This design was run with modified .lib files in place of the original ASAP7 PDK's. Gate delays, capacitances and power were changed (see the excerpt below), so these are not the results of the original ASAP7. The PDK's .lef, .gds and wire RC files are unchanged.

==> config.mk <==
export PLATFORM = asap7
export DESIGN_NAME = alu_result_fifo
export DESIGN_NICKNAME = d
export VERILOG_FILES = /design/src/rtl/alu_pkg.sv /design/src/rtl/alu_fifo_mem.sv /design/src/rtl/alu_result_fifo.sv
export SDC_FILE = /design/constraint.sdc
export NUM_CORES = 1
export LEC_CHECK = 0
export BUFFER_PORTS_ARGS = -buffer_cell BUFx3_ASAP7_75t_R
export CAP_MARGIN = 30
export CORE_MARGIN = 3
export CORE_UTILIZATION = 40
export CORNER = WC
export DETAILED_ROUTE_END_ITERATION = 10
export GPL_TIMING_DRIVEN = 0
export PLACE_DENSITY = 0.67
export SLEW_MARGIN = 20
export SYNTH_ARGS = -nofsm -noshare
export SYNTH_HDL_FRONTEND = slang
export SYNTH_HIERARCHICAL = 1
export SYNTH_MINIMUM_KEEP_SIZE = 0
export SYNTH_SLANG_ARGS = --single-unit
export WC_NLDM_LIB_FILES = /design/modified/asap7sc7p5t_AO_RVT_SS_nldm_211120.lib /design/modified/asap7sc7p5t_INVBUF_RVT_SS_nldm_220122.lib /design/modified/asap7sc7p5t_OA_RVT_SS_nldm_211120.lib /design/modified/asap7sc7p5t_SIMPLE_RVT_SS_nldm_211120.lib /design/modified/asap7sc7p5t_SEQ_RVT_SS_nldm_220123.lib
==> constraint.sdc <==
# times in ps, capacitances in fF
create_clock -name clk -period 430 [get_ports clk]
set_input_delay 43 -clock clk [delete_from_list [all_inputs] [get_ports clk]]
set_output_delay 43 -clock clk [all_outputs]
set_load 2 [all_outputs]
==> src/rtl/alu_pkg.sv <==
// Shared ALU definitions: flag bit positions, data width and the stored
// result entry (flags in the top nibble, Z below).
package alu_pkg;

  localparam int DATA_W     = 32;
  localparam int FLAG_W     = 4;
  localparam int ENTRY_W    = DATA_W + FLAG_W;

  localparam int FLAG_OVF   = 0;
  localparam int FLAG_CARRY = 1;
  localparam int FLAG_ZERO  = 2;

  typedef struct packed {
    logic [FLAG_W-1:0] flags;
    logic [DATA_W-1:0] z;
  } alu_entry_t;

endpackage

==> src/rtl/alu_fifo_mem.sv <==
// DEPTH x 36-bit result storage: one synchronous write port and one
// asynchronous read port. Contents are intentionally not reset.
module alu_fifo_mem
  import alu_pkg::*;
#(
  parameter int DEPTH = 4,
  localparam int AW   = $clog2(DEPTH)
) (
  input  logic          clk,
  input  logic          we,
  input  logic [AW-1:0] waddr,
  input  alu_entry_t    wdata,
  input  logic [AW-1:0] raddr,
  output alu_entry_t    rdata
);

  alu_entry_t mem [DEPTH];

  always_ff @(posedge clk) begin
    if (we) mem[waddr] <= wdata;
  end

  assign rdata = mem[raddr];

endmodule

==> src/rtl/alu_result_fifo.sv <==
// Result FIFO behind the ALU: queues {flags, z} pairs, keeps sticky
// overflow/carry bits and a saturating count of accepted results.
module alu_result_fifo
  import alu_pkg::*;
#(
  parameter int DEPTH = 4,
  parameter int CNT_W = 16
) (
  input  logic              clk,
  input  logic              rst_n,
  input  logic              in_valid,
  input  logic [DATA_W-1:0] in_z,
  input  logic [FLAG_W-1:0] in_flags,
  output logic              in_ready,
  output logic              out_valid,
  input  logic              out_ready,
  output logic [DATA_W-1:0] out_z,
  output logic [FLAG_W-1:0] out_flags,
  input  logic              clr_sticky,
  output logic              sticky_ovf,
  output logic              sticky_carry,
  output logic [CNT_W-1:0]  result_count
);

  localparam int          AW       = $clog2(DEPTH);
  localparam logic [AW:0] FULL_CNT = (AW+1)'(DEPTH);

  logic [AW-1:0] wr_ptr;
  logic [AW-1:0] rd_ptr;
  logic [AW:0]   count;
  logic          push;
  logic          pop;
  alu_entry_t    wr_entry;
  alu_entry_t    rd_entry;

  // Handshake: a transfer happens on a rising edge where valid and ready are
  // both 1; ready never looks at valid, so when full a same-cycle pop does
  // not open a slot for the incoming result.
  assign in_ready  = (count != FULL_CNT);
  assign out_valid = (count != '0);
  assign push      = in_valid & in_ready;
  assign pop       = out_valid & out_ready;

  assign wr_entry  = '{flags: in_flags, z: in_z};

  alu_fifo_mem #(.DEPTH(DEPTH)) u_mem (
    .clk   (clk),
    .we    (push),
    .waddr (wr_ptr),
    .wdata (wr_entry),
    .raddr (rd_ptr),
    .rdata (rd_entry)
  );

  assign out_z     = rd_entry.z;
  assign out_flags = rd_entry.flags;

  always_ff @(posedge clk or negedge rst_n) begin
    if (!rst_n) begin
      wr_ptr <= '0;
      rd_ptr <= '0;
      count  <= '0;
    end else begin
      if (push) wr_ptr <= wr_ptr + AW'(1);
      if (pop)  rd_ptr <= rd_ptr + AW'(1);
      case ({push, pop})
        2'b10:   count <= count + (AW+1)'(1);
        2'b01:   count <= count - (AW+1)'(1);
        default: count <= count;
      endcase
    end
  end

  // A setting push in the same cycle as clr_sticky keeps the bit set.
  always_ff @(posedge clk or negedge rst_n) begin
    if (!rst_n) begin
      sticky_ovf   <= 1'b0;
      sticky_carry <= 1'b0;
      result_count <= '0;
    end else begin
      if (push && in_flags[FLAG_OVF])        sticky_ovf <= 1'b1;
      else if (clr_sticky)                   sticky_ovf <= 1'b0;
      if (push && in_flags[FLAG_CARRY])      sticky_carry <= 1'b1;
      else if (clr_sticky)                   sticky_carry <= 1'b0;
      if (push && (result_count != '1))      result_count <= result_count + CNT_W'(1);
    end
  end

endmodule

==> asap7_excerpts/config.mk <==
# Some lines of asap7/config.mk
# The design's config.mk overrides what is set with ?=.
export DONT_USE_CELLS          = *x1p*_ASAP7* *xp*_ASAP7*
export DONT_USE_CELLS          += SDF* ICG*
export PLACE_DENSITY ?= 0.60
export MIN_ROUTING_LAYER       ?= M2
export MIN_CLK_ROUTING_LAYER   ?= M4
export MAX_ROUTING_LAYER       ?= M7
==> asap7_excerpts/tech.lef <==
# Some lines of asap7/lef/asap7_tech_1x_201209.lef
LAYER M2
  TYPE ROUTING ;
  DIRECTION HORIZONTAL ;
  WIDTH 0.018 ;
  PITCH 0.045 0.036 ;
END M2
LAYER M3
  TYPE ROUTING ;
  DIRECTION VERTICAL ;
  PITCH 0.036 ;
  WIDTH 0.018 ;
END M3
LAYER M4
  TYPE ROUTING ;
  DIRECTION HORIZONTAL ;
  PITCH 0.048 ;
  WIDTH 0.024 ;
END M4
LAYER M5
  TYPE ROUTING ;
  DIRECTION VERTICAL ;
  PITCH 0.048 ;
  WIDTH 0.024 ;
END M5
LAYER M6
  TYPE ROUTING ;
  DIRECTION HORIZONTAL ;
  PITCH 0.064 ;
  WIDTH 0.032 ;
END M6
LAYER M7
  TYPE ROUTING ;
  DIRECTION VERTICAL ;
  PITCH 0.064 ;
  WIDTH 0.032 ;
  TYPE ROUTING ;
  DIRECTION VERTICAL ;
END M7
# Some lines of asap7/lef/asap7sc7p5t_28_R_1x_220121a.lef
SITE asap7sc7p5t
  CLASS CORE ;
  SIZE 0.054 BY 0.270 ;
END asap7sc7p5t
==> asap7_excerpts/setRC.tcl <==
# Some lines of asap7/setRC.tcl
# Resistance in kohm and capacitance in fF, per um of wire. Final timing uses extracted values instead.
set_layer_rc -layer M2 -resistance 4.62311E-02 -capacitance 1.84542E-01
set_layer_rc -layer M3 -resistance 3.63251E-02 -capacitance 1.53955E-01
set_layer_rc -layer M4 -resistance 2.03083E-02 -capacitance 1.89434E-01
set_layer_rc -layer M5 -resistance 1.93005E-02 -capacitance 1.71593E-01
set_layer_rc -layer M6 -resistance 1.18619E-02 -capacitance 1.76146E-01
set_layer_rc -layer M7 -resistance 1.25311E-02 -capacitance 1.47030E-01
set_wire_rc -signal -resistance 3.23151E-02 -capacitance 1.73323E-01
set_wire_rc -clock -resistance 5.13971E-02 -capacitance 1.44549E-01
==> asap7_excerpts/modified/cells.lib <==
/* modified .lib: these are not the original PDK's values */
/* Excerpt of the modified library that the flow read. Cells: for some kinds of gate, the type with
   the most total area after synthesis of the first run. Some cells of the worst setup path after
   synthesis of the first run are included. Delay tables are given for some arcs of that path, cut
   to the rows and columns near its slews and loads. The other tables are samples, cut to their
   first index points. All files have the units and conditions of the first. Other cells, attributes
   and tables are omitted. */
/* /design/modified/asap7sc7p5t_AO_RVT_SS_nldm_211120.lib (modified) */
library (asap7sc7p5t_AO_RVT_SS_nldm_211120) {
  delay_model : table_lookup;
  capacitive_load_unit (1,ff);
  leakage_power_unit : "1pW";
  time_unit : "1ps";
  voltage_unit : "1V";
  nom_voltage : 0.63;
  lu_table_template (delay_template_7x7_x1) {
    variable_1 : input_net_transition;
    variable_2 : total_output_net_capacitance;
  }
  power_lut_template (power_template_7x7_x1) {
    variable_1 : input_transition_time;
    variable_2 : total_output_net_capacitance;
  }
  cell (AO21x1_ASAP7_75t_R) {
    area : 0.08748;
    leakage_power () {
      value : 1148.81;
    }
    pin (Y) {
      direction : output;
      function : "(A1 * A2) + (B)";
      timing () {
        related_pin : "A1";
        timing_sense : positive_unate;
        timing_type : combinational;
        cell_rise (delay_template_7x7_x1) {
          index_1 ("5, 10");
          index_2 ("0.72, 1.44");
          values ( \
            "20.1149, 24.3952", \
            "21.1443, 25.4271" \
          );
        }
      }
      internal_power () {
        related_pin : "B";
        when : "(!A1 * !A2)";
        rise_power (power_template_7x7_x1) {
          index_1 ("5, 10, 20");
          index_2 ("0.72, 1.44");
          values ( \
            "0.071008, 0.0733374", \
            "0.0689511, 0.0713706", \
            "0.0651693, 0.0673101" \
          );
        }
      }
    }
    pin (A1) {
      direction : input;
      capacitance : 0.576247;
      rise_capacitance : 0.576247;
      fall_capacitance : 0.567907;
    }
    pin (A2) {
      direction : input;
      capacitance : 0.591642;
      rise_capacitance : 0.591376;
      fall_capacitance : 0.591642;
    }
    pin (B) {
      direction : input;
      capacitance : 0.592638;
      rise_capacitance : 0.588382;
      fall_capacitance : 0.592638;
    }
  }
}
/* /design/modified/asap7sc7p5t_INVBUF_RVT_SS_nldm_220122.lib (modified) */
library (asap7sc7p5t_INVBUF_RVT_SS_nldm_211120) {
  lu_table_template (delay_template_7x7_x1) {
    variable_1 : input_net_transition;
    variable_2 : total_output_net_capacitance;
  }
  cell (BUFx2_ASAP7_75t_R) {
    area : 0.0729;
    leakage_power () {
      value : 1735.03;
    }
    pin (Y) {
      direction : output;
      function : "A";
      timing () {
        related_pin : "A";
        timing_sense : positive_unate;
        timing_type : combinational;
        cell_rise (delay_template_7x7_x1) {
          index_1 ("5, 10");
          index_2 ("1.44, 2.88, 5.76");
          values ( \
            "16.5968, 20.1993, 26.7685", \
            "17.8869, 21.5054, 28.007" \
          );
        }
      }
    }
    pin (A) {
      direction : input;
      capacitance : 0.673645;
      rise_capacitance : 0.673645;
      fall_capacitance : 0.673479;
    }
  }
  cell (INVx1_ASAP7_75t_R) {
    area : 0.04374;
    leakage_power () {
      value : 551.583;
    }
    pin (Y) {
      direction : output;
      function : "!A";
      timing () {
        related_pin : "A";
        timing_sense : negative_unate;
        timing_type : combinational;
        cell_rise (delay_template_7x7_x1) {
          index_1 ("5, 10");
          index_2 ("0.72, 1.44, 2.88");
          values ( \
            "8.54499, 12.576, 20.5357", \
            "10.0667, 14.1256, 22.0943" \
          );
        }
      }
    }
    pin (A) {
      direction : input;
      capacitance : 0.538252;
      rise_capacitance : 0.538252;
      fall_capacitance : 0.537644;
    }
  }
}
/* /design/modified/asap7sc7p5t_OA_RVT_SS_nldm_211120.lib (modified) */
library (asap7sc7p5t_OA_RVT_SS_nldm_211120) {
  lu_table_template (delay_template_7x7_x1) {
    variable_1 : input_net_transition;
    variable_2 : total_output_net_capacitance;
  }
  power_lut_template (power_template_7x7_x1) {
    variable_1 : input_transition_time;
    variable_2 : total_output_net_capacitance;
  }
  cell (OA21x2_ASAP7_75t_R) {
    area : 0.10206;
    leakage_power () {
      value : 1247.84;
    }
    pin (Y) {
      direction : output;
      function : "(A1 * B) + (A2 * B)";
      internal_power () {
        related_pin : "B";
        when : "(!A1 * A2)";
        rise_power (power_template_7x7_x1) {
          index_1 ("5, 10");
          index_2 ("1.44, 2.88");
          values ( \
            "0.10737, 0.112087", \
            "0.105868, 0.110418" \
          );
        }
      }
    }
    pin (A1) {
      direction : input;
      capacitance : 0.559175;
      rise_capacitance : 0.554081;
      fall_capacitance : 0.559175;
    }
    pin (A2) {
      direction : input;
      capacitance : 0.591787;
      rise_capacitance : 0.591787;
      fall_capacitance : 0.590938;
    }
    pin (B) {
      direction : input;
      capacitance : 0.579453;
      rise_capacitance : 0.579453;
      fall_capacitance : 0.572846;
    }
  }
  cell (OAI21x1_ASAP7_75t_R) {
    area : 0.11664;
    pin (Y) {
      direction : output;
      function : "(!A1 * !A2) + (!B)";
      timing () {
        related_pin : "A1";
        timing_sense : negative_unate;
        timing_type : combinational;
        cell_rise (delay_template_7x7_x1) {
          index_1 ("20, 40");
          index_2 ("2.88, 5.76, 11.52, 23.04");
          values ( \
            "30.1555, 46.6253, 79.4716, 145.051", \
            "35.6593, 52.2516, 85.1578, 150.682" \
          );
        }
      }
    }
    pin (A1) {
      direction : input;
      capacitance : 1.12078;
      rise_capacitance : 1.12078;
      fall_capacitance : 1.11014;
    }
    pin (A2) {
      direction : input;
      capacitance : 0.95306;
      rise_capacitance : 0.95306;
      fall_capacitance : 0.951024;
    }
    pin (B) {
      direction : input;
      capacitance : 1.27264;
      rise_capacitance : 1.27164;
      fall_capacitance : 1.27264;
    }
  }
}
/* /design/modified/asap7sc7p5t_SIMPLE_RVT_SS_nldm_211120.lib (modified) */
library (asap7sc7p5t_SIMPLE_RVT_SS_nldm_211120) {
  lu_table_template (delay_template_7x7_x1) {
    variable_1 : input_net_transition;
    variable_2 : total_output_net_capacitance;
  }
  cell (AND4x1_ASAP7_75t_R) {
    area : 0.10206;
    leakage_power () {
      value : 968.38;
    }
    pin (Y) {
      direction : output;
      function : "(A * B * C * D)";
      timing () {
        related_pin : "A";
        timing_sense : positive_unate;
        timing_type : combinational;
        cell_rise (delay_template_7x7_x1) {
          index_1 ("5, 10");
          index_2 ("0.72, 1.44");
          values ( \
            "41.9255, 48.896", \
            "43.0367, 49.9824" \
          );
        }
      }
    }
    pin (A) {
      direction : input;
      capacitance : 0.492224;
      rise_capacitance : 0.491639;
      fall_capacitance : 0.492224;
    }
    pin (B) {
      direction : input;
      capacitance : 0.454737;
      rise_capacitance : 0.454737;
      fall_capacitance : 0.446897;
    }
    pin (C) {
      direction : input;
      capacitance : 0.451505;
      rise_capacitance : 0.451505;
      fall_capacitance : 0.442302;
    }
    pin (D) {
      direction : input;
      capacitance : 0.468568;
      rise_capacitance : 0.468568;
      fall_capacitance : 0.458174;
    }
  }
  cell (NAND2x1_ASAP7_75t_R) {
    area : 0.08748;
    leakage_power () {
      value : 958.706;
    }
    pin (Y) {
      direction : output;
      function : "(!A) + (!B)";
      timing () {
        related_pin : "A";
        timing_sense : negative_unate;
        timing_type : combinational;
        cell_rise (delay_template_7x7_x1) {
          index_1 ("5, 10");
          index_2 ("0.72, 1.44, 2.88");
          values ( \
            "11.0202, 14.5146, 21.3561", \
            "12.2307, 15.7551, 22.625" \
          );
        }
      }
    }
    pin (A) {
      direction : input;
      capacitance : 1.23936;
      rise_capacitance : 1.23936;
      fall_capacitance : 1.19584;
    }
    pin (B) {
      direction : input;
      capacitance : 1.23875;
      rise_capacitance : 1.23863;
      fall_capacitance : 1.23875;
    }
  }
  cell (NOR2x1_ASAP7_75t_R) {
    area : 0.08748;
    leakage_power () {
      value : 1136.13;
    }
    pin (Y) {
      direction : output;
      function : "(!A * !B)";
      timing () {
        related_pin : "A";
        timing_sense : negative_unate;
        timing_type : combinational;
        cell_rise (delay_template_7x7_x1) {
          index_1 ("20, 40, 80");
          index_2 ("0.72, 1.44, 2.88");
          values ( \
            "20.6105, 25.8964, 36.3042", \
            "24.9712, 31.2575, 42.1923", \
            "30.0789, 38.0557, 51.1393" \
          );
        }
      }
      timing () {
        related_pin : "B";
        timing_sense : negative_unate;
        timing_type : combinational;
        cell_fall (delay_template_7x7_x1) {
          index_1 ("40, 80, 160");
          index_2 ("1.44, 2.88");
          values ( \
            "28.8979, 38.0013", \
            "39.4472, 51.9398", \
            "54.2445, 71.8489" \
          );
        }
      }
    }
    pin (A) {
      direction : input;
      capacitance : 1.21286;
      rise_capacitance : 1.17789;
      fall_capacitance : 1.21286;
    }
    pin (B) {
      direction : input;
      capacitance : 1.23279;
      rise_capacitance : 1.23279;
      fall_capacitance : 1.23057;
    }
  }
  cell (OR4x1_ASAP7_75t_R) {
    area : 0.10206;
    leakage_power () {
      value : 506.146;
    }
    pin (Y) {
      direction : output;
      function : "(A) + (B) + (C) + (D)";
    }
    pin (A) {
      direction : input;
      capacitance : 0.714645;
      rise_capacitance : 0.714645;
      fall_capacitance : 0.711009;
    }
    pin (B) {
      direction : input;
      capacitance : 0.657745;
      rise_capacitance : 0.64949;
      fall_capacitance : 0.657745;
    }
    pin (C) {
      direction : input;
      capacitance : 0.65255;
      rise_capacitance : 0.642352;
      fall_capacitance : 0.65255;
    }
    pin (D) {
      direction : input;
      capacitance : 0.67718;
      rise_capacitance : 0.664725;
      fall_capacitance : 0.67718;
    }
  }
  cell (OR5x1_ASAP7_75t_R) {
    area : 0.11664;
    pin (Y) {
      direction : output;
      function : "(A) + (B) + (C) + (D) + (E)";
      timing () {
        related_pin : "B";
        timing_sense : positive_unate;
        timing_type : combinational;
        cell_fall (delay_template_7x7_x1) {
          index_1 ("40, 80, 160");
          index_2 ("1.44, 2.88, 5.76");
          values ( \
            "51.4799, 58.958, 71.0696", \
            "56.8134, 64.3325, 76.4162", \
            "64.5386, 72.3406, 84.832" \
          );
        }
      }
    }
    pin (A) {
      direction : input;
      capacitance : 0.623145;
      rise_capacitance : 0.623145;
      fall_capacitance : 0.620459;
    }
    pin (B) {
      direction : input;
      capacitance : 0.560813;
      rise_capacitance : 0.552769;
      fall_capacitance : 0.560813;
    }
    pin (C) {
      direction : input;
      capacitance : 0.55882;
      rise_capacitance : 0.548348;
      fall_capacitance : 0.55882;
    }
    pin (D) {
      direction : input;
      capacitance : 0.560471;
      rise_capacitance : 0.548136;
      fall_capacitance : 0.560471;
    }
    pin (E) {
      direction : input;
      capacitance : 0.608454;
      rise_capacitance : 0.594844;
      fall_capacitance : 0.608454;
    }
  }
  cell (OR5x2_ASAP7_75t_R) {
    area : 0.13122;
    pin (Y) {
      direction : output;
      function : "(A) + (B) + (C) + (D) + (E)";
      timing () {
        related_pin : "E";
        timing_sense : positive_unate;
        timing_type : combinational;
        cell_fall (delay_template_7x7_x1) {
          index_1 ("20, 40, 80");
          index_2 ("1.44, 2.88, 5.76");
          values ( \
            "60.1592, 65.6155, 74.0765", \
            "62.2438, 67.7069, 76.1442", \
            "65.6698, 71.1326, 79.5457" \
          );
        }
      }
    }
    pin (A) {
      direction : input;
      capacitance : 0.622268;
      rise_capacitance : 0.622268;
      fall_capacitance : 0.613216;
    }
    pin (B) {
      direction : input;
      capacitance : 0.557374;
      rise_capacitance : 0.552768;
      fall_capacitance : 0.557374;
    }
    pin (C) {
      direction : input;
      capacitance : 0.555243;
      rise_capacitance : 0.548037;
      fall_capacitance : 0.555243;
    }
    pin (D) {
      direction : input;
      capacitance : 0.558267;
      rise_capacitance : 0.548579;
      fall_capacitance : 0.558267;
    }
    pin (E) {
      direction : input;
      capacitance : 0.606972;
      rise_capacitance : 0.594224;
      fall_capacitance : 0.606972;
    }
  }
  cell (TIEHIx1_ASAP7_75t_R) {
    area : 0.04374;
    leakage_power () {
      value : 0.575545;
    }
    pin (H) {
      direction : output;
      function : "1";
    }
  }
  cell (XNOR2x2_ASAP7_75t_R) {
    area : 0.16038;
    leakage_power () {
      value : 1902.38;
    }
    pin (Y) {
      direction : output;
      function : "(A * B) + (!A * !B)";
      timing () {
        related_pin : "A";
        timing_sense : positive_unate;
        timing_type : combinational;
        when : "B";
        cell_rise (delay_template_7x7_x1) {
          index_1 ("5, 10");
          index_2 ("1.44, 2.88, 5.76");
          values ( \
            "27.7143, 32.829, 41.6662", \
            "28.8644, 33.9809, 42.8191" \
          );
        }
      }
    }
    pin (A) {
      direction : input;
      capacitance : 1.06459;
      rise_capacitance : 1.06362;
      fall_capacitance : 1.06459;
    }
    pin (B) {
      direction : input;
      capacitance : 1.01337;
      rise_capacitance : 1.01337;
      fall_capacitance : 0.912905;
    }
  }
}
/* /design/modified/asap7sc7p5t_SEQ_RVT_SS_nldm_220123.lib (modified) */
library (asap7sc7p5t_SEQ_RVT_SS_nldm_220123) {
  lu_table_template (delay_template_7x7) {
    variable_1 : input_net_transition;
    variable_2 : total_output_net_capacitance;
  }
  power_lut_template (passive_power_template_7x1) {
    variable_1 : input_transition_time;
  }
  cell (DFFASRHQNx1_ASAP7_75t_R) {
    area : 0.37908;
    pin (QN) {
      direction : output;
      function : "IQN";
      timing () {
        related_pin : "CLK";
        timing_sense : non_unate;
        timing_type : rising_edge;
        cell_fall (delay_template_7x7) {
          index_1 ("5, 10");
          index_2 ("1.44, 2.88, 5.76");
          values ( \
            "80.7286, 93.5046, 112", \
            "82.3964, 95.175, 113.657" \
          );
        }
      }
    }
    pin (CLK) {
      direction : input;
      capacitance : 0.399263;
      rise_capacitance : 0.399263;
      fall_capacitance : 0.398724;
    }
    pin (D) {
      direction : input;
      capacitance : 0.485586;
      rise_capacitance : 0.485586;
      fall_capacitance : 0.479958;
    }
    pin (RESETN) {
      direction : input;
      capacitance : 0.647703;
      rise_capacitance : 0.647703;
      fall_capacitance : 0.644981;
    }
    pin (SETN) {
      direction : input;
      capacitance : 0.944297;
      rise_capacitance : 0.944297;
      fall_capacitance : 0.943828;
    }
    ff (IQN,IQNN) {
      clear : "!SETN";
      clocked_on : "CLK";
      next_state : "!D";
      preset : "!RESETN";
    }
  }
  cell (DFFHQNx1_ASAP7_75t_R) {
    area : 0.2916;
    leakage_power () {
      value : 1385.23;
    }
    pin (QN) {
      direction : output;
      function : "IQN";
    }
    pin (CLK) {
      direction : input;
      capacitance : 0.410907;
      rise_capacitance : 0.410842;
      fall_capacitance : 0.410907;
      internal_power () {
        when : "(!D * !QN)";
        fall_power (passive_power_template_7x1) {
          index_1 ("5, 10");
          values ( \
            "0.333963, 0.332407" \
          );
        }
      }
    }
    pin (D) {
      direction : input;
      capacitance : 0.482748;
      rise_capacitance : 0.482748;
      fall_capacitance : 0.477164;
    }
    ff (IQN,IQNN) {
      clocked_on : "CLK";
      next_state : "!D";
    }
  }
}
The following results are with the modified .lib, not the original.
The excerpt's cells in the synthesized netlist of the first run
{"lib_cell": "DFFHQNx1", "n": 144, "area_um2": 41.990}
{"lib_cell": "OA21x2", "n": 110, "area_um2": 11.227}
{"lib_cell": "DFFASRHQNx1", "n": 25, "area_um2": 9.477}
{"lib_cell": "AO21x1", "n": 85, "area_um2": 7.436}
{"lib_cell": "NAND2x1", "n": 76, "area_um2": 6.648}
{"lib_cell": "INVx1", "n": 140, "area_um2": 6.124}
{"lib_cell": "AND4x1", "n": 36, "area_um2": 3.674}
{"lib_cell": "OR4x1", "n": 36, "area_um2": 3.674}
{"lib_cell": "NOR2x1", "n": 41, "area_um2": 3.587}
{"lib_cell": "BUFx2", "n": 42, "area_um2": 3.062}
{"lib_cell": "XNOR2x2", "n": 13, "area_um2": 2.085}
{"lib_cell": "OAI21x1", "n": 4, "area_um2": 0.467}
{"lib_cell": "OR5x1", "n": 3, "area_um2": 0.350}
{"lib_cell": "OR5x2", "n": 2, "area_um2": 0.262}
{"lib_cell": "TIEHIx1", "n": 1, "area_um2": 0.044}
{"lib_cell": "types not in the excerpt (21)", "n": 162, "area_um2": 17.860}
{"lib_cell": "total", "n": 920, "area_um2": 117.967}

Slew, load and delay along the worst setup path after synthesis of the first run
Ideal clock, no wire load.
{"block": "synth_path_start", "path_type": "flip-flop to flip-flop", "launch_clk_at_ps": 0.0}
{"lib_cell": "DFFASRHQNx1", "arc": "CLK -> QN", "edges": "rise -> fall", "input_slew_ps": 0.0, "fanout": 6, "output_load_fF": 4.34, "cell_delay_ps": 101.2}
{"lib_cell": "OR5x1", "arc": "B -> Y", "edges": "fall -> fall", "input_slew_ps": 66.4, "fanout": 5, "output_load_fF": 3.74, "cell_delay_ps": 66.1}
{"lib_cell": "OR5x2", "arc": "E -> Y", "edges": "fall -> fall", "input_slew_ps": 38.5, "fanout": 4, "output_load_fF": 3.60, "cell_delay_ps": 69.7}
{"lib_cell": "OAI21x1", "arc": "A1 -> Y", "edges": "fall -> rise", "input_slew_ps": 30.3, "fanout": 9, "output_load_fF": 7.65, "cell_delay_ps": 60.3}
{"lib_cell": "NOR2x1", "arc": "B -> Y", "edges": "rise -> fall", "input_slew_ps": 106.5, "fanout": 2, "output_load_fF": 2.87, "cell_delay_ps": 58.4}
{"lib_cell": "NOR2x1", "arc": "A -> Y", "edges": "fall -> rise", "input_slew_ps": 60.2, "fanout": 1, "output_load_fF": 0.49, "cell_delay_ps": 25.2}
{"block": "synth_path_end", "arrival_ps": 380.9, "t_required_ps": 396.3, "setup_slack_ps": 15.3}

The following results are with the modified .lib, not the original.
==> results of run 1 <==
-- through the flow --
step                setup WS [ps]  cells
finish                       13.1   1284
floorplan                    15.3    944
global route                -4.15   1284
global placement            -15.6   1164
CTS                         0.113   1282
detailed placement          -15.9   1164
-- timing repair --
item	in CTS	in global routing
setup buffers	4	2
setup endpoints to repair	163	88
hold buffers	82	0
resized for setup	8	5
endpoints found under the hold margin	133	0
pin swaps	1	0
gates cloned	0	0
-- registers in the layout (all words and copies together), names as in the netlist --
name,flops
wr_ptr,2
result_count,16
rd_ptr,2
count,3
u_mem/mem,144
sticky_ovf,1
sticky_carry,1
-- report_power, final --
part / leakage, µW / switching (µW) / internal, µW / total [µW]
sequential: 0.225 / 110 / 511 / 621
clock: 0.0916 / 147 / 188 / 335
combinational: 0.770 / 605 / 599 / 1200
-- worst min-delay path by stage --
stage,from,to,slack (ps),depth (start not counted)
after detailed placement,rst_n,result_count[13]$_DFFE_PN0P_,50,1
after global placement,rst_n,result_count[13]$_DFFE_PN0P_,50,1
after CTS,rst_n,result_count[13]$_DFFE_PN0P_,3,4
after floorplan,rst_n,count[0]$_DFFE_PN0P_,18,0
final,rst_n,result_count[14]$_DFFE_PN0P_,5,4
after global routing,in_z[31],u_mem/mem[3][31]$_DFFE_PP_,3,4
-- layout by cell type (no fill, tap or decap), types with 4 or more instances in the layout --
cell and instances:
OA21x2 110, INVx1 140, NAND2x1 76, NOR2x1 41, OR4x2 5, OAI21x1 4
AO21x2 26, BUFx10 17, BUFx6f 16, AND3x1 5, BUFx12f 5, BUFx3 106
XNOR2x2 13, OR4x1 36, BUFx2 124, DFFASRHQNx1 25, INVx4 5, AO21x1 85
OR3x1 41, TIEHIx1 25, AND4x1 36, INVx3 5, AND2x2 4, DFFHQNx1 144
OA211x2 37
-- area by class of cell --
| class | count | area [µm²] | share of cell area [%] |
|---|---|---|---|
| tie | 25 | 1.09 | 0.763 |
| buffer | 69 | 7.13 | 4.98 |
| tap | 124 | 3.62 | 2.52 |
| sequential | 169 | 51.5 | 35.9 |
| clock inverter | 12 | 1.20 | 0.834 |
| clock buffer | 20 | 4.16 | 2.90 |
| timing repair buffer | 184 | 15.0 | 10.5 |
| inverter | 143 | 6.37 | 4.45 |
| multi-input combinational | 538 | 53.2 | 37.2 |
-- worst register-to-register path, stage by stage (launching register included) --
cell and delay [ps]:
DFFASRHQNx1 102, AND2x4 53, AO21x1 43, INVx3 36, BUFx4f 34, AND3x1 41
BUFx5 31, BUFx6f 24, OA21x2 33
-- cell families (layout without fill, tap and decap cells) --
logic type             after synthesis  in the layout  synth area share, %
AO/OA/AOI/OAI                      267            267                 22.6
buffers and inverters              212            428                 11.2
XOR/XNOR                            15             15                 2.06
AND/OR/NAND/NOR                    256            256                 20.4
other                                1             25               0.0371
flip-flops                         169            169                 43.6
-- layer usage --
| layer | GRT usage, % | wire length [µm] |
|---|---|---|
| M7 | 0 | 0 |
| M6 | 0 | 0 |
| M5 | 1.84 | 91 |
| M4 | 3.10 | 314 |
| M3 | 12.0 | 1300 |
| M2 | 14.6 | 1180 |
==> results.md, run 1 <==
* Status: finished clean
* Layout Cell Area excl Fill at 143 µm²
* Seq/Total Area, Yosys at 43.6%
* Die area at 537 µm²
* IO Count at 97
* Crit-path max FO at 10
* Post-DRT Antenna Nets at 0
* Vias per std cell at 6.92
* Launch point of the critical path: count[0]$_DFFE_PN0P_
* Reg2reg end: u_mem/mem[0][28]$_DFFE_PP_
* P per Cell Area at 15100 nW/µm²
* Core area at 287 µm²
* I/O Buffers at 96
* Syn-to-layout area delta at 21.5%
* Kind of critical path: reg2reg
* Leading area contributor after synthesis: DFFHQNx1
* Main synth FF type: DFFHQNx1
* Layout cell share with drive strength beyond 1 at 42.4%
* Static leakage at 1.09 µW
* Slew Viols, Final at 0
* Cts bufs inserted at 17
* Area fraction of the dominant cell type after synthesis at 35.6%
* Starting Density at 41.2%
* Synth warn at 33
* Crit end category: register
* Die Span X at 23.2 µm
* Critical path launch point type: register
* Fmax at 2.40 GHz
* Drt drc at 0
* Yosys cell types at 36
* WL/cell at 2.25 µm
* Antenna diode count at 0
* DP Wirelength at 2020 µm
* Max-cap violations at 0
* Grt ovf at 0
* RD Place Congestion at 0.546
* CP Depth at 8
* CP delay by family, top: buffers and inverters
* R2r setup slk at 13 ps
* Reg2reg start: count[0]$_DFFE_PN0P_
* RSZ-0062 raised after global routing: true
* R2R cell count at 8
* Fraction of registers with async set/reset at 14.8%
* Cell Rows at 62
* DR iter-0 viols at 138
* Routed wire length at 2890 µm
* Global-route wire length before repair at 4350 µm
* # fillers at 1491
* Mapped Cells at 920
* Cell Area, Synth at 118 µm²
* Sum of buffers and inverters on the critical path at 4
* Worst-Margin Slew at 113 ps
* CTS Root Cell: BUFx4
* Final setup fails at 0
* Total GRT Usage at 6.44%
* Critical Path AT at 488 ps
* Nets@finish at 1188
* Clk buf depth at 2
* HP Class: in2async
* Final period utilization at 96.9%
* Worst path slowest cell: DFFASRHQNx1
* Yosys reg bits at 169
* Vias in the first global route at 8075
* Worst setup path end: u_mem/mem[0][28]$_DFFE_PP_
* CTS H-tree depth at 4
* Utilization after layout at 50.0%
* Drt first pass iters at 4
* WP data required at 501 ps
* Largest net degree at the start of global routing at 26
* Post-route minimum period at 417 ps
* Worst skew pair latency at 92 ps
* Clock Skew at 5.92 ps
* Final hold slack at 5.39 ps
* Most common cell in the netlist: DFFHQNx1
* Worst-path clk slew at 16 ps
* DP Area at 131 µm²
* Die Y at 23.2 µm
* Top cells by area, synth: DFFHQNx1, OA21x2, DFFASRHQNx1
* Fin Setup TNS at 0 ps
* Crit-path cells: AND2x4 -> AO21x1 -> INVx3 -> BUFx4f -> AND3x1 -> BUFx5 -> BUFx6f -> OA21x2
* CTS sink count at 169
* Synthesized area per cell at 0.128 µm²
* CP max stage delay at 102 ps
* Tot Pwr at 2160 µW
* Synth top cells by count: DFFHQNx1, INVx1, OA21x2, AO21x1, NAND2x1
* Final hold vios at 0
* Worst ir drop on vdd at 4780 µV
* Routed via count at 8886
* Slew HR at 64.6%
* CTS tree: done
Note: power is estimated with default switching activity, not from simulation.
==> run 2, diff against run 1 <==
Settings changed: ABC_AREA set to 1, PLACE_DENSITY 0.67 to 0.66.
The following results are with the modified .lib, not the original.
==> run 2 against run 1 <==
  * Clock skew rose by 0.60 ps
  * Final area rose by 16%
  * Critical path depth did not move
  * Global-route usage barely moved
  * Register-to-register slack improved by 16 ps
  * Utilization fell by 2.8 points
  * Via count rose by 13%
  * Hold slack got worse by 2.2 ps
  * Wire length rose by 13%
  * Sequential power fell by 0.6%
  * Critical endpoint is now out_z[8]
  * Largest cell class unchanged
==> results.md, run 2 <==
* Starting Density at 40.6%
* Final setup fails at 0
* Largest regs: u_mem/mem (144), result_count (16), count (3)
* Yosys cell types at 27
* M2 WL at 1350 µm
* CTS sink count at 169
* Critical path launch point type: register
* Die Y at 24.9 µm
* Antenna diode count at 0
* Area fraction of the dominant cell type after synthesis at 29.5%
* Post-route minimum period at 414 ps
* Worst skew pair latency at 92 ps
* Synth top cells by count: NAND2x1, OAI21x1, INVx1, DFFHQNx1, OR4x1
* HP Class: in2reg
* Grt ovf at 0
* CTS H-tree depth at 4
* Worst path slowest cell: DFFASRHQNx1
* Final hold vios at 0
* Most common cell after layout, fill and taps aside: NAND2x1
* Layout cell share with drive strength beyond 1 at 22.5%
* Routed wire length at 3250 µm
* Cell Rows at 69
* Status: finished clean
* Seq/Total Area, Yosys at 36.1%
* CP max stage delay at 88 ps
* Fmax at 2.41 GHz
* Most common cell in the netlist: NAND2x1
* RD Place Congestion at 0.536
* Synth warn at 33
* WL/cell at 2.13 µm
* Crit end category: output pin
* Vias per std cell at 6.60
* Post-DRT Antenna Nets at 0
* I/O Buffers at 96
* RSZ-0062 raised after global routing: true
* Worst-Margin Slew at 114 ps
* M3 wire len at 1520 µm
* Max-cap violations at 0
* Commonest non-fill, non-tap cells in the layout: NAND2x1, OAI21x1, INVx1
* Slew Viols, Final at 0
* Worst ir drop on vdd at 4890 µV
* Hold path start: in_z[20]
* Routed via count at 10000
* Drt first pass iters at 4
* Kind of critical path: reg2out
* Slew HR at 64.3%
* Critical Path AT at 371 ps
* Synthesized area per cell at 0.121 µm²
* Cell Area, Synth at 143 µm²
* Max reg flops at 144
* Mapped Cells at 1181
* Cts bufs inserted at 17
* Syn-to-layout area delta at 16.3%
* Leading area contributor after synthesis: DFFHQNx1
* Reg2reg start: count[1]$_DFFE_PN0P_
* Main synth FF type: DFFHQNx1
* Crit-path max FO at 10
* Static leakage at 1.16 µW
* Top cells by area, synth: DFFHQNx1, OAI21x1, NAND2x1
* WP data required at 387 ps
* Clock Skew at 6.53 ps
* Crit-path cells: INVx2 -> BUFx5 -> INVx5 -> BUFx3 -> AOI21x1 -> NAND2x1 -> NAND2x1 -> BUFx3
* Nets@finish at 1413
* DP Wirelength at 2400 µm
* Yosys reg bits at 169
* Detail Route M4 WL at 295 µm
* Clk buf depth at 2
* Setup Slack @ Placement at 32.7 ps
* Largest net degree at the start of global routing at 26
* Final period utilization at 96.4%
* Worst-path clk slew at 17 ps
* CTS tree: done
* DR iter-0 viols at 136
* CTS Root Cell: BUFx4
* Tot Pwr at 2490 µW
* Largest Register: u_mem/mem
* Worst setup margin at 15.5 ps
* Drt drc at 0
* Die area at 619 µm²
* Total GRT Usage at 6.39%
* Core area at 351 µm²
* Fraction of registers with async set/reset at 14.8%
* Vias in the first global route at 9295
* Launch point of the critical path: rd_ptr[0]$_DFFE_PN0P_
* IO Count at 97
* Die Span X at 24.9 µm
* Global-route wire length before repair at 5030 µm
* P per Cell Area at 15000 nW/µm²
==> run 2: path summary, 6_finish.rpt <==
| path | to | slack, ps | depth (start not counted) |
|---|---|---|---|
| max | out_z[8] | 16 | 8 |
| min | u_mem/mem[1][20]$_DFFE_PP_ | 3 | 4 |
| max reg2reg | u_mem/mem[1][23]$_DFFE_PP_ | 29 | 10 |
| min reg2reg | result_count[15]$_DFFE_PN0P_ | 78 | 1 |
| max in group asynchronous | count[1]$_DFFE_PN0P_ | 384 | 4 |
| min in group asynchronous | result_count[4]$_DFFE_PN0P_ | 6 | 4 |
==> run 2: metal layers <==
metal	vias to the layer above	GRT usage, %	share of wire, %
M1	4093	-	-
M2	5449	14.8	41
M3	441	12.4	47
M4	62	2.43	9.1
M5	0	1.48	2.5
M6	0	0	0
M7	-	0	0
==> run 2: power breakdown <==
part / internal, µW / switching (µW) / total, µW / leakage, µW
combinational: 541 / 983 / 1520 / 0.853
sequential: 491 / 126 / 617 / 0.212
clock: 194 / 154 / 348 / 0.0959
total: 1230 / 1260 / 2490 / 1.16
==> run 2: critical path: cells and delay by family (launching register included) <==
family / cells / cell delay [ps]
compound gates: 1 / 22
buf+inv: 5 / 127
flops: 1 / 88
simple gates: 2 / 32
==> run 2: per-stage QoR <==
step | setup TNS [ps] | cells | cell area (µm²) | util, % | hold slack [ps]
global route | -4.47 | 1523 | 166 | 47.2 | 0.0325
CTS | 0 | 1520 | 165 | 47.1 | 0.194
finish | 0 | 1523 | 166 | 47.2 | 3.15
detailed placement | 0 | 1439 | 156 | 44.4 | 51.1
global placement | 0 | 1439 | 156 | 44.4 | 50.2
floorplan | 0 | 1205 | 144 | - | 17.6
==> run 2: cells by family (layout without fill, tap and decap cells) <==
group | Yosys count | after routing | share of synthesized area [%]
compound gates | 311 | 311 | 25.4
buf+inv | 300 | 480 | 11.9
flops | 169 | 169 | 36.1
xor+xnor | 21 | 21 | 2.37
simple gates | 379 | 379 | 24.2
other cells | 1 | 25 | 0.0307
==> run 2: layout make-up <==
type	count	area, µm²
Sequential cell	169	51.5
Inverter	214	9.71
Clock buffer	22	4.39
Timing Repair Buffer	148	12.2
Fill cell	1849	185
Buffer	86	7.48
Clock inverter	10	1.40
Multi-Input combinational cell	711	74.1
Tap cell	138	4.02
Tie cell	25	1.09
==> run 2: repair_timing <==
item,CTS,global route
endpoints found under the setup margin,36,36
hold endpoints to repair,142,4
resized for setup,6,5
hold buffers,48,2
setup buffers,1,1
==> run 3, diff against run 2 <==
Settings changed: PLACE_DENSITY 0.66 to 0.67, SYNTH_HIERARCHICAL 1 to unset, SYNTH_MINIMUM_KEEP_SIZE 0 to unset.
The following results are with the modified .lib, not the original.
==> run 3 against run 2 <==
  * Sequential cell count unchanged
  * Utilization increased by 3.6 points
  * Non-clock buffer count increased by 10
  * Register-to-register slack improved by 42 ps
  * Largest cell class unchanged
  * Largest power group unchanged
  * Highest routed layer unchanged
==> results.md, run 3 <==
* Global-route wire length before repair at 3890 µm
* Max reg flops at 144
* Routed via count at 7942
* Drt first pass iters at 4
* RD Place Congestion at 0.530
* Clk buf depth at 2
* Mapped Cells at 837
* Final period utilization at 95.7%
* CTS tree: done
* IO Count at 97
* Largest Register: u_mem.mem
* HP Class: in2async
* Total GRT Usage at 5.73%
* Worst-Margin Slew at 111 ps
* Final setup fails at 0
* Seq/Total Area, Yosys at 44.7%
* Cts bufs inserted at 17
* Worst-path clk slew at 19 ps
* Cell Rows at 61
* Vias per std cell at 6.62
* Fin Setup TNS at 0 ps
* Post-route non-filler standard cell count at 1200
* Crit-path cells: BUFx3 -> INVx1 -> BUFx3 -> BUFx3 -> AO21x1 -> AO21x1 -> NAND2x1 -> BUFx3
* Die Span X at 23.0 µm
* Post-route minimum period at 411 ps
* Core area at 278 µm²
* Area fraction of the dominant cell type after synthesis at 36.4%
* I/O Buffers at 96
* Die area at 528 µm²
* Critical Path AT at 368 ps
* Main synth FF type: DFFHQNx1
* Worst ir drop on vdd at 4920 µV
* DR iter-0 viols at 125
* Die Y at 23.0 µm
* Largest net degree at the start of global routing at 26
* Status: finished clean
* CTS H-tree depth at 4
* Largest regs: u_mem.mem (144), result_count (16), count (3)
* CTS Root Cell: BUFx4
* RSZ-0062 raised after global routing: false
* Dpl cells at 1079
* CTS sink count at 169
* Vias in the first global route at 7395
* Final hold vios at 0
* Final hold slack at 4.24 ps
* Crit end category: output pin
* Worst path slowest cell: DFFASRHQNx1
* Most common cell after layout, fill and taps aside: NAND2x1
* Worst setup margin at 18.6 ps
* Cell Area, Synth at 115 µm²
* Top cells by area, synth: DFFHQNx1, NAND2x1, OA21x2
* DP Wirelength at 1810 µm
* Critical path launch point type: register
* WL/cell at 2.11 µm
* Kind of critical path: reg2out
* Nets@finish at 1106
* WP data required at 387 ps
* Antenna diode count at 0
* Most common cell in the netlist: NAND2x1
* Leading area contributor after synthesis: DFFHQNx1
* Worst skew pair latency at 92 ps
* Post-DRT Antenna Nets at 0
* Yosys cell types at 23
* Commonest non-fill, non-tap cells in the layout: NAND2x1, AO21x1, OA21x2
* Syn-to-layout area delta at 22.8%
* Slew Viols, Final at 0
* Tot Pwr at 2060 µW
* Fraction of registers with async set/reset at 14.8%
* Routed wire length at 2530 µm
* Synth top cells by count: NAND2x1, AO21x1, OA21x2, DFFHQNx1, INVx1
* Drt drc at 0
* Crit-path max FO at 10
* Static leakage at 1.10 µW
* Slew HR at 65.3%
* Fmax at 2.43 GHz
* P per Cell Area at 14600 nW/µm²
* Clock Skew at 7.09 ps
* Synthesized area per cell at 0.138 µm²
* Yosys reg bits at 169
* CP most frequent cell: BUFx3
* Starting Density at 41.4%
* Grt ovf at 0
* CP max stage delay at 73 ps
* Max-cap violations at 0
* # fillers at 1470
* Synth warn at 1
* Layout cell share with drive strength beyond 1 at 43.5%
* Setup Slack @ Placement at 78.4 ps
==> run 3: cell types whose count changed in the layout (fill, tap and decap cells not counted), moves of 7 or more <==
cell	delta
AO21x1	+145
AOI21x1	-71
BUFx12f	+7
BUFx6f	+8
INVx1	-175
NAND2x1	-70
OA21x2	+147
OAI21x1	-217
OR2x2	+14
OR4x1	-74
==> run 3: final cells by class <==
class	instances	area, µm²	share of cell area [%]
Tie cell	25	1.09	0.773
Multi-Input combinational cell	579	54.7	38.7
Tap cell	122	3.56	2.51
Sequential cell	169	51.5	36.4
Timing Repair Buffer	185	14.9	10.5
Clock buffer	18	3.46	2.44
Inverter	29	1.31	0.927
Buffer	59	7.76	5.48
Clock inverter	14	3.24	2.29
==> run 3: final timing paths <==
check                                                  start                           end  slack, ps  depth (start not counted)
min in group clk                                 in_flags[1]      sticky_carry$_DFFE_PN0P_         11                          4
worst max-delay path                   rd_ptr[0]$_DFFE_PN0P_                     out_z[23]         19                          8
max in group asynchronous                              rst_n         rd_ptr[0]$_DFFE_PN0P_        385                          4
worst min register to register  result_count[15]$_DFFE_PN0P_  result_count[15]$_DFFE_PN0P_         77                          1
worst max register to register   result_count[0]$_DFFE_PN0P_  result_count[14]$_DFFE_PN0P_         71                          8
worst min-delay path                                   rst_n   result_count[9]$_DFFE_PN0P_          4                          4
==> run 3: timing repair <==
item / 4_1_cts / 5_1_grt
hold buffers: 81 / 5
setup buffers: 0 / 3
resized for setup: 4 / 2
setup endpoints to repair: 18 / 23
endpoints found under the hold margin: 172 / 20
cloned: 0 / 0
pin swaps: 0 / 0
==> run 3: layer usage <==
metal / vias up / share of wire [%] / global-route usage (%) / routed length [µm]
M7: - / 0 / 0 / 0
M5: 0 / 2.9 / 1.44 / 73
M4: 54 / 10 / 2.64 / 257
M6: 0 / 0 / 0 / 0
M1: 3202 / - / - / -
M3: 331 / 46 / 10.9 / 1150
M2: 4355 / 41 / 13.0 / 1050
==> run 3: worst max-delay path, delay by kind of cell (launching register included) <==
kind,cells,cell delay (ps)
flip-flops,1,73
AND/OR/NAND/NOR,1,16
buffers and inverters,5,124
AO/OA/AOI/OAI,2,62
==> run 3: stage by stage <==
| step | util, % | instance area (µm²) |
|---|---|---|
| after floorplan | - | 116 |
| after global placement | 46.1 | 128 |
| after detailed placement | 46.1 | 128 |
| after CTS | 50.6 | 141 |
| after global routing | 50.8 | 142 |
| final | 50.8 | 142 |
==> run 3: cells by family (layout without fill, tap and decap cells) <==
group	count (synthesis)	in the layout	synth area share (%)
compound gates	313	313	26.1
buf+inv	88	305	7.78
xor+xnor	15	15	2.09
other cells	1	25	0.0380
simple gates	251	251	19.3
flops	169	169	44.7
==> run 3: report_power, final <==
group / switching [µW] / leakage [µW] / total [µW] / internal [µW]
combinational: 534 / 0.777 / 1120 / 583
sequential: 129 / 0.232 / 618 / 489
clock: 156 / 0.0863 / 323 / 167
total: 819 / 1.10 / 2060 / 1240
